$ cat config.mk
export PLATFORM = asap7
export DESIGN_NAME = csa_pipe
export DESIGN_NICKNAME = d
export VERILOG_FILES = /design/src/rtl/csa_pkg.sv /design/src/rtl/csa_seg.sv /design/src/rtl/csa_pipe.sv
export SDC_FILE = /design/constraint.sdc
export NUM_CORES = 1
export LEC_CHECK = 0
export ABC_AREA = 1
export BUFFER_PORTS_ARGS = -buffer_cell BUFx4_ASAP7_75t_R
export CELL_PAD_IN_SITES_DETAIL_PLACEMENT = 1
export CELL_PAD_IN_SITES_GLOBAL_PLACEMENT = 2
export CORE_ASPECT_RATIO = 0.5
export CORE_MARGIN = 1
export CORE_UTILIZATION = 30
export CORNER = BC
export CTS_CLUSTER_SIZE = 30
export DETAILED_ROUTE_END_ITERATION = 10
export GPL_TIMING_DRIVEN = 0
export PLACE_DENSITY_LB_ADDON = 0.1
export SLEW_MARGIN = 10
export SYNTH_ARGS = -nofsm -noshare
export SYNTH_HDL_FRONTEND = slang
export SYNTH_SLANG_ARGS = --single-unit
$ cat constraint.sdc
# times in ps, capacitances in fF
create_clock -name clock -period 345 [get_ports clock]
set_clock_uncertainty 10 [all_clocks]
set_input_delay 34.5 -clock clock [delete_from_list [all_inputs] [get_ports clock]]
set_output_delay 34.5 -clock clock [all_outputs]
set_load 3 [all_outputs]
$ cat src/rtl/csa_pkg.sv
`default_nettype none
// ============================================================================
//  Module   : csa_pkg
//  Purpose  : Shared types, helpers and saturation constants for the
//             pipelined carry-select adder/subtractor (csa_pipe).
//             The saturation helpers are only used when CSA_PIPE_SAT_EN
//             is defined.
//  Revision : 1.0 - initial release
// ============================================================================
package csa_pkg;

  // Widest operand the saturation helpers can describe.
  localparam int CSA_MAX_W = 64;

  // Per-operation tags carried alongside the data through the pipeline.
  typedef struct packed {
    logic sub;
    logic sat;
    logic a_msb;
  } csa_tag_t;

  // Number of segments (and pipeline stages) for a given split.
  function automatic int csa_nseg(input int width, input int seg_w);
    return width / seg_w;
  endfunction

  // Largest positive two's-complement value of the given width: {0, 1...1}.
  function automatic logic [CSA_MAX_W-1:0] csa_max_pos(input int width);
    return (CSA_MAX_W'(1) << (width - 1)) - CSA_MAX_W'(1);
  endfunction

  // Most negative two's-complement value of the given width: {1, 0...0}.
  function automatic logic [CSA_MAX_W-1:0] csa_min_neg(input int width);
    return CSA_MAX_W'(1) << (width - 1);
  endfunction

endpackage
`default_nettype wire

$ cat src/rtl/csa_seg.sv
`default_nettype none
// ============================================================================
//  Module   : csa_seg
//  Purpose  : Combinational SEG_W-bit carry-select segment. Two ripple sums
//             (carry-in 0 and 1) are formed in parallel and the late carry
//             only drives the final select mux. Also reports the carry into
//             the segment MSB so the top segment can derive signed overflow.
//  Revision : 1.0 - initial release
// ============================================================================
module csa_seg #(
  parameter int SEG_W = 8
) (
  input  logic [SEG_W-1:0] a,
  input  logic [SEG_W-1:0] b,
  input  logic             cin,
  output logic [SEG_W-1:0] sum,
  output logic             co,
  output logic             cmsb
);

  logic [SEG_W-1:0] s0, s1;
  logic             c0, c1, m0, m1;

  // Dual ripple chains, one assuming carry-in 0, the other carry-in 1.
  always_comb begin
    s0 = '0;
    s1 = '0;
    c0 = 1'b0;
    c1 = 1'b1;
    m0 = 1'b0;
    m1 = 1'b0;
    for (int i = 0; i < SEG_W; i++) begin
      if (i == SEG_W - 1) begin
        m0 = c0;
        m1 = c1;
      end
      s0[i] = a[i] ^ b[i] ^ c0;
      s1[i] = a[i] ^ b[i] ^ c1;
      c0    = (a[i] & b[i]) | (c0 & (a[i] ^ b[i]));
      c1    = (a[i] & b[i]) | (c1 & (a[i] ^ b[i]));
    end
  end

  // Late-arriving carry picks one of the precomputed results.
  assign sum  = cin ? s1 : s0;
  assign co   = cin ? c1 : c0;
  assign cmsb = cin ? m1 : m0;

endmodule
`default_nettype wire

$ cat src/rtl/csa_pipe.sv
`default_nettype none
// ============================================================================
//  Module   : csa_pipe
//  Purpose  : Pipelined carry-select adder/subtractor. A WIDTH-bit operation
//             is split into NSEG = WIDTH/SEG_W segments, one resolved per
//             stage, under a global valid/ready stall.
//             Optional feature macro: CSA_PIPE_SAT_EN (adds the sat port and
//             signed saturation of the result on overflow).
//  Revision : 1.0 - initial release
// ============================================================================
module csa_pipe
  import csa_pkg::*;
#(
  parameter int WIDTH = 32,
  parameter int SEG_W = 8
) (
  input  logic             clock,
  input  logic             resetn,
  input  logic             in_valid,
  output logic             in_ready,
  input  logic [WIDTH-1:0] a,
  input  logic [WIDTH-1:0] b,
  input  logic             ci,
  input  logic             sub,
`ifdef CSA_PIPE_SAT_EN
  input  logic             sat,
`endif
  output logic             out_valid,
  input  logic             out_ready,
  output logic [WIDTH-1:0] out,
  output logic             co,
  output logic             ovf
);

  localparam int NSEG = csa_nseg(WIDTH, SEG_W);

  if ((WIDTH % SEG_W) != 0) begin : g_bad_width
    $error("csa_pipe: WIDTH (%0d) must be a multiple of SEG_W (%0d)", WIDTH, SEG_W);
  end

  logic             advance;
  logic [WIDTH-1:0] b_form;
  logic             cin_form;
  logic             ovf_d, ovf_q;

  // Subtraction is A + ~B + 1; the carry-in from the port only applies to add.
  always_comb begin
    b_form   = sub ? ~b : b;
    cin_form = sub ? 1'b1 : ci;
  end

  // Whole pipeline moves together; it may move whenever the output slot frees.
  assign advance  = ~out_valid | out_ready;
  assign in_ready = advance;

  for (genvar k = 0; k < NSEG; k++) begin : g_stage
    localparam int RES_W = (k + 1) * SEG_W;

    logic             take;
    logic [SEG_W-1:0] seg_a, seg_b, seg_sum;
    logic             seg_cin, seg_co, seg_cmsb;
    logic [RES_W-1:0] res_new, res_d, res_q;
    logic             valid_d, valid_q, c_d, c_q;
`ifdef CSA_PIPE_SAT_EN
    csa_tag_t         tag_new, tag_d, tag_q;
`endif

    // Stage 0 is fed from the formed operands; later stages from the
    // operand bits still waiting in the previous stage register.
    if (k == 0) begin : g_src
      assign take    = in_valid;
      assign seg_a   = a[SEG_W-1:0];
      assign seg_b   = b_form[SEG_W-1:0];
      assign seg_cin = cin_form;
      assign res_new = seg_sum;
`ifdef CSA_PIPE_SAT_EN
      assign tag_new = {sub, sat, a[WIDTH-1]};
`endif
    end else begin : g_src
      assign take    = g_stage[k-1].valid_q;
      assign seg_a   = g_stage[k-1].g_rem.rem_a_q[SEG_W-1:0];
      assign seg_b   = g_stage[k-1].g_rem.rem_b_q[SEG_W-1:0];
      assign seg_cin = g_stage[k-1].c_q;
      assign res_new = {seg_sum, g_stage[k-1].res_q};
`ifdef CSA_PIPE_SAT_EN
      assign tag_new = g_stage[k-1].tag_q;
`endif
    end

    csa_seg #(
      .SEG_W (SEG_W)
    ) u_seg (
      .a    (seg_a),
      .b    (seg_b),
      .cin  (seg_cin),
      .sum  (seg_sum),
      .co   (seg_co),
      .cmsb (seg_cmsb)
    );

    // Capture the resolved segment on advance; bubbles keep old data so the
    // output holds its last value while out_valid is low.
    always_comb begin
      valid_d = valid_q;
      res_d   = res_q;
      c_d     = c_q;
`ifdef CSA_PIPE_SAT_EN
      tag_d   = tag_q;
`endif
      if (advance) begin
        valid_d = take;
        if (take) begin
          res_d = res_new;
          c_d   = seg_co;
`ifdef CSA_PIPE_SAT_EN
          tag_d = tag_new;
`endif
        end
      end
    end

    // Stage register with synchronous active-low reset.
    always_ff @(posedge clock) begin
      if (!resetn) begin
        valid_q <= 1'b0;
        res_q   <= '0;
        c_q     <= 1'b0;
`ifdef CSA_PIPE_SAT_EN
        tag_q   <= '0;
`endif
      end else begin
        valid_q <= valid_d;
        res_q   <= res_d;
        c_q     <= c_d;
`ifdef CSA_PIPE_SAT_EN
        tag_q   <= tag_d;
`endif
      end
    end

    // Operand bits for the segments not yet resolved; the last stage has none.
    if (k < NSEG - 1) begin : g_rem
      localparam int REM_W = WIDTH - RES_W;
      logic [REM_W-1:0] rem_a_new, rem_b_new, rem_a_d, rem_b_d, rem_a_q, rem_b_q;

      if (k == 0) begin : g_from
        assign rem_a_new = a[WIDTH-1:SEG_W];
        assign rem_b_new = b_form[WIDTH-1:SEG_W];
      end else begin : g_from
        assign rem_a_new = g_stage[k-1].g_rem.rem_a_q[REM_W+SEG_W-1:SEG_W];
        assign rem_b_new = g_stage[k-1].g_rem.rem_b_q[REM_W+SEG_W-1:SEG_W];
      end

      // Pending operand bits move with the operation they belong to.
      always_comb begin
        rem_a_d = rem_a_q;
        rem_b_d = rem_b_q;
        if (advance && take) begin
          rem_a_d = rem_a_new;
          rem_b_d = rem_b_new;
        end
      end

      // Pending operand register.
      always_ff @(posedge clock) begin
        if (!resetn) begin
          rem_a_q <= '0;
          rem_b_q <= '0;
        end else begin
          rem_a_q <= rem_a_d;
          rem_b_q <= rem_b_d;
        end
      end
    end
  end

  // Signed overflow: carry into the MSB differs from carry out of the MSB.
  always_comb begin
    ovf_d = ovf_q;
    if (advance && g_stage[NSEG-1].take) begin
      ovf_d = g_stage[NSEG-1].seg_cmsb ^ g_stage[NSEG-1].seg_co;
    end
  end

  // Overflow flag register for the final stage.
  always_ff @(posedge clock) begin
    if (!resetn) begin
      ovf_q <= 1'b0;
    end else begin
      ovf_q <= ovf_d;
    end
  end

  assign out_valid = g_stage[NSEG-1].valid_q;
  assign co        = g_stage[NSEG-1].c_q;
  assign ovf       = ovf_q;

`ifdef CSA_PIPE_SAT_EN
  if (WIDTH > CSA_MAX_W) begin : g_bad_sat_width
    $error("csa_pipe: saturation supports WIDTH up to %0d", CSA_MAX_W);
  end

  localparam logic [CSA_MAX_W-1:0] MAX_POS_FULL = csa_max_pos(WIDTH);
  localparam logic [CSA_MAX_W-1:0] MIN_NEG_FULL = csa_min_neg(WIDTH);
  localparam logic [WIDTH-1:0]     MAX_POS      = MAX_POS_FULL[WIDTH-1:0];
  localparam logic [WIDTH-1:0]     MIN_NEG      = MIN_NEG_FULL[WIDTH-1:0];

  // Clamp toward the sign of A when a saturating op overflows; co/ovf stay raw.
  always_comb begin
    out = g_stage[NSEG-1].res_q;
    if (g_stage[NSEG-1].tag_q.sat && ovf_q) begin
      out = g_stage[NSEG-1].tag_q.a_msb ? MIN_NEG : MAX_POS;
    end
  end
`else
  assign out = g_stage[NSEG-1].res_q;
`endif

endmodule
`default_nettype wire

==> results of run 1 <==
## repair_timing
item,4_1_cts,5_1_grt
endpoints found under the hold margin,56,0
setup buffers,6,4
endpoints found under the setup margin,2,5
hold buffers,77,0
cloned,0,0
pin swaps,3,2
## metal layers
layer / track usage [%] / vias up / wire, um
M7: 0 / - / 0
M6: 0 / 0 / 0
M5: 2.09 / 0 / 103
M4: 2.40 / 92 / 158
M3: 12.6 / 249 / 1210
M2: 18.5 / 4439 / 1440
M1: - / 3266 / -
## flip-flops by register name, summed over array words and instances (netlist names)
signal,flops
g_stage.g_rem.rem_b_q,48
out,32
g_stage.g_rem.rem_a_q,48
co,1
ovf,1
g_stage.c_q,3
out_valid,1
g_stage.valid_q,3
g_stage.res_q,48
## report_power, final
| group | switching (uW) | internal (uW) |
|---|---|---|
| logic | 178 | 178 |
| registers | 38.9 | 876 |
| clock network | 387 | 560 |
| total | 604 | 1610 |
## worst max-delay path by stage
stage | end | slack, ps | cells after the start
finish | ovf | -8 | 18
global route | ovf | -26 | 18
CTS | ovf | -17 | 18
detailed placement | g_stage[0].res_q[7] | -27 | 18
global placement | g_stage[0].res_q[7] | -26 | 18
floorplan | ovf | -4 | 18
## cell type report
type | count | area (um^2) | share of cell area [%]
clock inverter | 11 | 1.62 | 1.04
sequential | 185 | 53.9 | 34.7
inverter | 172 | 7.58 | 4.88
timing repair buffer | 190 | 17.0 | 10.9
buffer | 66 | 5.73 | 3.69
multi-input combinational | 482 | 59.3 | 38.1
tap | 133 | 3.88 | 2.49
clock buffer | 21 | 6.42 | 4.13
## critical path, stage by stage (launching register included)
cell,delay (ps)
DFFHQNx1,46
OA21x2,21
NOR2x1,10
FAx1,16
INVx1,12
FAx1,17
INVx1,12
FAx1,17
INVx1,12
FAx1,17
INVx1,12
FAx1,16
INVx1,12
FAx1,21
INVx1,13
FAx1,23
XNOR2x2,30
NAND2x1,9
AND3x1,18
## through the flow
step                      setup WS [ps]  util, %
after floorplan                   -3.54        -
after global placement            -25.9     34.0
after detailed placement          -26.7     34.0
after CTS                         -17.1     37.4
after global routing              -26.3     37.5
final                             -7.98     37.5
## Yosys cell counts, drive strengths merged
library cell and instances:
INV 172, DFFHQN 185, BUF 66, FA 28, MAJ 1, AND3 93
XOR2 13, AOI21 77, XNOR2 27, OAI21 5, AND2 2, OA21 76
NOR2 21, AOI211 82, OR2 1, NAND2 56
## kinds of logic (layout without fill, tap and decap cells)
group	Yosys count	after routing	synth area share [%]
and+or+nand+nor	173	173	12.1
DFF	185	185	42.7
xor gates and xnor gates	40	40	5.07
AOI/OAI and AO/OA	240	240	25.0
adders and majority gates	29	29	4.62
buffers and inverters	238	460	10.5
==> impl_metrics.csv, run 1 <==
group,metric,value,unit
run_status,outcome,"finished with violations",
run_status,violations,"setup timing",
route,drc,0,
timing,setup_viol,1,
cts,clock_latency,63,ps
cts,numClockSinks,185,
final_layout,mostFrequentLayoutCells,"DFFHQNx1, INVx1, BUFx2",
timing,final.period_utilization,102,%
synthesis,synth_cells,905,
timing,fmax,2830,MHz
hold_path,hold_path.class,"in2reg",
synthesis,syn_area,126,um^2
hold_path,hold_end,"g_stage[0].g_rem.rem_b_q[1]",
placement,post_dp_cell_area,141,um^2
cts,cts_root_buf,"BUFx8",
synthesis,yosys_warnings,1,
critical_path,end_kind,"flop",
route,first_pass_iters,3,
critical_path,critPathKind,"reg2reg",
final_layout,syn2layout_area_growth,22.9,%
critical_path,required,387,ps
grt,grt_max_degree,18,
cts,cts_buffer_depth,2,
route,vias,8046,
synthesis,synthDistinctLibCells,22,
die,start_util,30.5,%
grt,grt_pass1_vias,8299,
final_layout,final_common_cell,"DFFHQNx1",
critical_path,cp_data_arrival_time,395,ps
die,num_io_pins,106,
die,coreArea,415,um^2
timing,rsz0062_at_grt,"yes",
placement,place.gp.congestion,0.551,
hold_path,worstHoldStart,"sub",
cts,cts_tree,"built",
critical_path,crit_start,"g_stage[2].g_rem.rem_a_q[0]",
synthesis,syn_area_per_cell,0.140,um^2
synthesis,ys_top_cells_by_area,"DFFHQNx1, AOI211x1, AOI21x1",
cts,clk_pin_slew_worst_paths,16,ps
cts,post_cts_resized,0,
final_layout,instances_no_fill,1260,
power,p_leak,0.0951,uW
critical_path,ff2ff_path_depth,18,
grt,grt_pass1_wl,4.50,mm
critical_path,r2r_slack,-8,ps
grt,grt_usage,7.25,%
die,die_h,16.5,um
timing,layout_min_cycle_time,353,ps
power,design_power_total,2220,uW
placement,port_buffers,103,
synthesis,seq_area_frac_synth,42.7,%
final_layout,n_antenna_cell,0,
critical_path,timing.rr.end,"ovf",
timing,maxSlewHeadroom,80.9,%
route,via_per_inst,6.39,
hold_path,min_path_cells,4,
timing,worst_pin_slew,61.1,ps
timing,fin_ws,-7.98,ps
synthesis,ys_seq_elements,185,
route,wl,2.92,mm
timing,final_hold_viol_count,0,
route,postRouteAntennaNets,0,
route,drt_iter0_drc,99,
die,placementRows,53,
placement,hpwl,2.31,mm
critical_path,startpoint_type,"flop",
timing,fin_tns_setup,-7.98,ps
grt,overflow,0,
final_layout,drive_above_1_share,36.8,%
final_layout,fillCellCount,2416,
timing,hold_ws,3.86,ps
flow_run,timing.max_cap.violations,0,
critical_path,reg2reg_from,"g_stage[2].g_rem.rem_a_q[0]",
power,power_density,14300,nW/um^2
route,avgRoutedWirePerCell,2.31,um
synthesis,synth_nets,1003,
final_layout,fin_area,155,um^2
cts,cts-htree-levels,4,
synthesis,synth_top_cell_by_area,"DFFHQNx1",
die,die-area,513,um^2
cts,cts_made_buffers,17,
placement,place_inst,1141,
die,fp.dieW,31.0,um
power,max-vdd-ir-drop,5.69,mV
critical_path,path_max_fanout,4,
timing,drv_slew,0,
final_layout,fin_nets,1212,
synthesis,netlist.area_leader.share,42.7,%
No activity file was read; power rests on OpenSTA's default activity.
==> inputs of run 2 (changes only) <==
ABC_AREA = not set   (was 1)
==> run 2 against run 1 <==
  * The run still ends with setup timing unresolved
  * Via count increased by 3.8%
  * Total power decreased by 4.1%
  * Critical path type unchanged
  * Synthesized cell count rose by 4.2%
  * Critical path depth is the same
  * Sequential share of layout area up 1.7 points
  * Critical endpoint is now g_stage[1].res_q[15]
  * Cell count is 0.79% higher
  * Die area fell by 3.1%
  * Worst setup slack improved by 7.8 ps
  * Highest routed layer unchanged
  * Global-route usage rose by 0.18 points
  * Utilization decreased by 0.39 points
  * Register-to-register slack improved by 8 ps
  * Largest power group is now registers
==> impl_metrics.csv, run 2 <==
group,metric,value,unit
run_status,outcome,"finished with violations",
run_status,violations,"setup timing",
synthesis,async_flop_share,0,%
placement,port_buffers,104,
power,p_leak,0.101,uW
cts,clk_pin_slew_worst_paths,12,ps
timing,worst_pin_slew,75.6,ps
synthesis,ys_top_cells_by_area,"DFFHQNx1, OA211x2, INVx1",
final_layout,syn2layout_area_growth,21.3,%
timing,maxSlewHeadroom,76.4,%
grt,overflow,0,
synthesis,synth_nets,1041,
critical_path,required,389,ps
synthesis,syn_area,122,um^2
synthesis,synthFlopType,"DFFHQNx1",
timing,final_hold_viol_count,0,
final_layout,final_common_cell,"INVx1",
timing,setup_viol,1,
timing,final.period_utilization,100,%
die,placementRows,52,
synthesis,seq_area_frac_synth,44.2,%
route,wl,2.97,mm
grt,grt_pass1_wl,4.47,mm
grt,grt_max_degree,17,
power,seqPwrFrac,42.6,%
critical_path,timing.rr.end,"g_stage[1].res_q[15]",
grt,grt_usage,7.43,%
route,via_per_inst,6.58,
cts,cts_made_buffers,17,
synthesis,synth_top_cell_by_area,"DFFHQNx1",
critical_path,path_max_fanout,2,
synthesis,synth_commonest_cells,"INVx1, DFFHQNx1, OA211x2, OR3x1, BUFx2",
die,num_io_pins,106,
route,vias,8351,
timing,layout_min_cycle_time,345,ps
timing,fmax,2900,MHz
final_layout,fin_area,148,um^2
route,avgRoutedWirePerCell,2.34,um
placement,place.gp.congestion,0.543,
grt,grt_pass1_vias,7920,
power,p_comb_share,16.7,%
placement,place_inst,1178,
final_layout,n_antenna_cell,0,
final_layout,instances_no_fill,1270,
cts,cts_buffer_depth,2,
route,drc,0,
synthesis,ys_seq_elements,185,
cts,cts_root_buf,"BUFx8",
die,start_util,30.6,%
final_layout,finalCoreUtilization,37.1,%
synthesis,synthDistinctLibCells,26,
timing,rsz0062_at_grt,"yes",
final_layout,fin_nets,1228,
cts,numClockSinks,185,
flow_run,timing.max_cap.violations,0,
power,clkPwrFrac,40.7,%
route,first_pass_iters,4,
critical_path,critPathKind,"reg2reg",
critical_path,cp_data_arrival_time,389,ps
power,max-vdd-ir-drop,5.83,mV
critical_path,endpoint,"g_stage[1].res_q[15]",
synthesis,netlist.area_leader.share,44.2,%
critical_path,ff2ff_path_depth,18,
synthesis,yosys_warnings,1,
route,drt_iter0_drc,269,
die,die-area,497,um^2
critical_path,reg2reg_from,"g_stage[0].g_rem.rem_b_q[0]",
power,swShare,25.0,%
final_layout,top_regs,"g_stage.g_rem.rem_a_q x48, g_stage.g_rem.rem_b_q x48, g_stage.res_q x48",
critical_path,r2r_slack,-0.2,ps
critical_path,end_kind,"flop",
cts,clock_latency,62,ps
final_layout,mostFrequentLayoutCells,"INVx1, DFFHQNx1, OA211x2",
timing,drv_slew,0,
synthesis,syn_area_per_cell,0.130,um^2
final_layout,fillCellCount,2382,
hold_path,hold_path.class,"in2reg",
synthesis,synth_cells,943,
cts,cts-htree-levels,4,
die,fp.dieW,30.5,um
power,p_int,1600,uW
power,power_density,14400,nW/um^2
route,postRouteAntennaNets,0,
die,die_h,16.3,um
synthesis,synth_most_common_cell,"INVx1",
final_layout,drive_above_1_share,44.6,%
timing,fin_ws,-0.159,ps
placement,post_dp_cell_area,137,um^2
placement,hpwl,2.35,mm
critical_path,startpoint_type,"flop",
die,coreArea,400,um^2
timing,fin_tns_setup,-0.159,ps
critical_path,crit_start,"g_stage[0].g_rem.rem_b_q[0]",
timing,hold_ws,3.43,ps
cts,cts_tree,"built",
power,p_sw,531,uW
[run 2: changes by cell type in the layout (fill, tap and decap cells not counted), moves of 15 or more]
cell      before  now
AND3x1        93    1
AO21x1         0   35
AOI211x1      82    5
AOI21x1       77    2
BUFx3         29   14
INVx1        169  229
NOR2x1        21    3
OA211x2        0  175
OA21x2        76    9
OR3x1          0   85
XNOR2x2       27    6
XOR2x2        13   33
[run 2: repair_timing]
item	4_1_cts	5_1_grt
hold endpoints to repair	25	9
gates resized for setup	2	2
setup buffers	9	1
pin swaps	1	3
hold buffers	45	9
endpoints found under the setup margin	4	4
[run 2: logic make-up (layout without fill, tap and decap cells)]
family	count (synthesis)	after routing	share of synthesized area, %
adder cells (fa/ha/maj)	31	31	5.00
buffers and inverters	309	505	13.5
AND/OR/NAND/NOR	150	150	10.9
flip-flops	185	185	44.2
AO/OA/AOI/OAI	229	229	21.3
XOR/XNOR	39	39	5.12
[run 2: worst min path at each step]
stage	end	startpoint	cells past startpoint	slack, ps
finish	g_stage[0].g_rem.rem_b_q[19]	b[27]	3	3
global route	g_stage[0].g_rem.rem_b_q[6]	b[14]	3	0.06
CTS	g_stage[0].g_rem.rem_a_q[15]	a[23]	3	0.1
detailed placement	g_stage[1].g_rem.rem_a_q[0]	g_stage[0].g_rem.rem_a_q[8]	1	34
global placement	g_stage[1].g_rem.rem_a_q[0]	g_stage[0].g_rem.rem_a_q[8]	1	34
floorplan	g_stage[1].g_rem.rem_a_q[0]	g_stage[0].g_rem.rem_a_q[8]	1	31
[run 2: worst max-delay path, stage by stage (launching register included)]
cell and delay (ps):
DFFHQNx1 42, MAJx2 23, INVx2 6, FAx1 15, INVx1 12, FAx1 17, INVx1 12, FAx1 16
INVx1 12, FAx1 16, INVx1 12, FAx1 16, INVx1 12, FAx1 17, INVx1 12, FAx1 30
INVx1 11, OR3x1 21, OA211x2 25
[run 2: through the flow]
stage,setup WS [ps],power [uW]
floorplan,8.72,1190
global placement,-20.8,1270
detailed placement,-23.5,1270
CTS,-3.16,2140
global route,-22.0,2190
finish,-0.159,2130
[run 2: final cells by class]
cell class	count	area [um^2]	share of cell area (%)
Buffer	75	6.23	4.20
Clock buffer	22	6.24	4.21
Clock inverter	6	0.481	0.325
Inverter	234	10.3	6.96
Multi-Input combinational cell	449	51.7	34.9
Sequential cell	185	53.9	36.4
Tap cell	131	3.82	2.58
Timing Repair Buffer	168	15.4	10.4
[run 2: metal layers]
layer	wire length [um]	global-route usage, %
M5	102	2.18
M7	0	0
M3	1200	12.4
M4	128	1.93
M2	1550	20.0
M6	0	0
[run 2: power by group through the flow]
stage / Clock [uW] / Sequential, uW / Combinational [uW]
floorplan: 0 / 927 / 260
global placement: 0 / 929 / 339
detailed placement: 0 / 930 / 340
CTS: 876 / 906 / 357
global route: 902 / 907 / 376
finish: 865 / 906 / 356
==> inputs of run 3 (changes only) <==
==> constraint.sdc (replaced) <==
# times in ps, capacitances in fF
create_clock -name clock -period 345 [get_ports clock]
set_clock_uncertainty 10 [all_clocks]
set_input_delay 69 -clock clock [delete_from_list [all_inputs] [get_ports clock]]
set_output_delay 69 -clock clock [all_outputs]
set_load 3 [all_outputs]
==> run 3 against run 2 <==
  * The flow now finishes without violations
  * Sequential share of layout area increased by 0.59 points
  * Die area unchanged
  * Maximum frequency increased by 0.36%
  * Non-clock buffer count decreased by 55
  * Sequential power about the same
  * First-iteration DRC count decreased by 33%
  * Register-to-register slack about the same
==> impl_metrics.csv, run 3 (synthesized netlist as in run 2, its figures left out) <==
group,metric,value,unit
placement,hpwl,2.36,mm
placement,place.gp.congestion,0.548,
hold_path,min_path_cells,2,
hold_path,worstHoldStart,"a[14]",
flow_run,timing.max_cap.violations,0,
route,postRouteAntennaNets,0,
power,clkPwrFrac,44.7,%
timing,rsz0062_at_grt,"yes",
timing,fmax,2910,MHz
critical_path,startpoint_type,"flop",
power,p_comb_share,15.2,%
critical_path,required,390,ps
cts,cts-htree-levels,4,
final_layout,n_antenna_cell,0,
route,wl,2.96,mm
grt,grt_usage,7.35,%
placement,place_inst,1178,
final_layout,syn2layout_area_growth,19.4,%
route,route.m3.wl,1.16,mm
critical_path,ff2ff_path_depth,18,
power,swShare,24.1,%
route,route.m4.wl,165,um
timing,setup_viol,0,
die,placementRows,52,
die,fp.dieW,30.5,um
die,num_io_pins,106,
grt,grt_pass1_wl,4.41,mm
cts,cts_hold_buf,0,
placement,post_dp_cell_area,137,um^2
power,max-vdd-ir-drop,5.83,mV
timing,fin_tns_setup,0,ps
timing,maxSlewHeadroom,76.1,%
hold_path,hold_path.class,"in2reg",
cts,cts_tree,"built",
die,coreArea,400,um^2
run_status,outcome,"completed",
critical_path,end_kind,"flop",
cts,clock_latency,63,ps
timing,final_hold_viol_count,0,
grt,grt_max_degree,17,
timing,worst_pin_slew,76.5,ps
critical_path,crit_start,"g_stage[0].g_rem.rem_b_q[0]",
route,drc,0,
critical_path,reg2reg_from,"g_stage[0].g_rem.rem_b_q[0]",
placement,pre_cts_slack,-59.1,ps
route,vias,8262,
final_layout,instances_no_fill,1219,
critical_path,path_max_fanout,2,
grt,grt_pass1_vias,7634,
final_layout,drive_above_1_share,42.0,%
cts,clk_pin_slew_worst_paths,12,ps
critical_path,cp_data_arrival_time,389,ps
route,first_pass_iters,4,
final_layout,top_regs,"g_stage.g_rem.rem_a_q x48, g_stage.g_rem.rem_b_q x48, g_stage.res_q x48",
route,drt_iter0_drc,179,
power,seqPwrFrac,40.1,%
die,start_util,30.6,%
power,power_density,15500,nW/um^2
die,die_h,16.3,um
grt,overflow,0,
route,avgRoutedWirePerCell,2.43,um
cts,cts_made_buffers,17,
final_layout,multiInputGateArea,51.7,um^2
cts,cts_root_buf,"BUFx8",
critical_path,critPathKind,"reg2reg",
placement,port_buffers,104,
final_layout,fin_nets,1173,
final_layout,fillCellCount,2322,
die,die-area,497,um^2
final_layout,final_common_cell,"INVx1",
timing,layout_min_cycle_time,344,ps
cts,numClockSinks,185,
power,p_int,1710,uW
power,p_leak,0.100,uW
cts,cts_buffer_depth,2,
final_layout,fin_area,146,um^2
timing,final.period_utilization,99.7,%
timing,fin_ws,1.06,ps
timing,drv_slew,0,
route,via_per_inst,6.78,
final_layout,seq_area,53.9,um^2
power,p_sw,545,uW
final_layout,mostFrequentLayoutCells,"INVx1, DFFHQNx1, OA211x2",
route,wl_m2,1.52,mm
[run 3: cell types whose count changed in the layout (fill, tap and decap cells not counted)]
cell    before  now
BUFx12       1    3
BUFx2      117   62
BUFx24       1    3
BUFx3       14   13
BUFx4f       2    4
BUFx6f       9   10
INVx2        5    4
INVx3        5    1
INVx5        0    2
INVx8        0    1
[run 3: cell type report]
class | count | share of cell area, %
Buffer | 75 | 4.32
Clock buffer | 28 | 5.36
Clock inverter | 4 | 0.270
Inverter | 234 | 7.13
Multi-Input combinational cell | 449 | 35.5
Sequential cell | 185 | 37.0
Tap cell | 131 | 2.62
Timing Repair Buffer | 113 | 7.82
[run 3: final timing paths]
| check | slack, ps | to |
|---|---|---|
| setup / recovery | 1 | g_stage[1].res_q[15] |
| setup reg to reg | 1 | g_stage[1].res_q[15] |
| hold / removal | 22 | g_stage[0].g_rem.rem_a_q[6] |
| hold reg to reg | 33 | g_stage[1].g_rem.rem_a_q[0] |
[run 3: power by group through the flow]
stage	Clock (uW)	Sequential, uW	Combinational, uW
final	1010	905	344
after global routing	1040	907	363
after CTS	1020	906	348
after detailed placement	0	930	342
after global placement	0	929	341
after floorplan	0	927	261
[run 3: repair_timing]
item / 4_1_cts / 5_1_grt
setup endpoints to repair: 3 / 5
pin swaps: 1 / 8
setup buffers: 9 / 0
gates resized for setup: 1 / 3
hold endpoints to repair: 0 / 0
[run 3: per-layer routing]
metal  track usage (%)  share of wire (%)
M7                   0                  0
M6                   0                  0
M5                2.53                3.8
M4                1.79                5.6
M3                11.9                 39
M2                20.0                 51
[run 3: stage by stage]
stage	total power (uW)	hold WS (ps)	utilization (%)
2_1_floorplan	1190	30.5	-
4_1_cts	2270	15.0	36.5
5_1_grt	2310	18.6	36.5
3_5_place_dp	1270	33.0	34.2
6_report	2260	22.3	36.5
3_3_place_gp	1270	32.9	34.2
[run 3: critical path, cell delays in order (launching register included)]
cell and delay, ps:
DFFHQNx1 41, MAJx2 23, INVx2 6, FAx1 14, INVx1 12, FAx1 17
INVx1 12, FAx1 18, INVx1 12, FAx1 17, INVx1 12, FAx1 17
INVx1 12, FAx1 17, INVx1 12, FAx1 29, INVx1 11, OR3x1 21
OA211x2 25
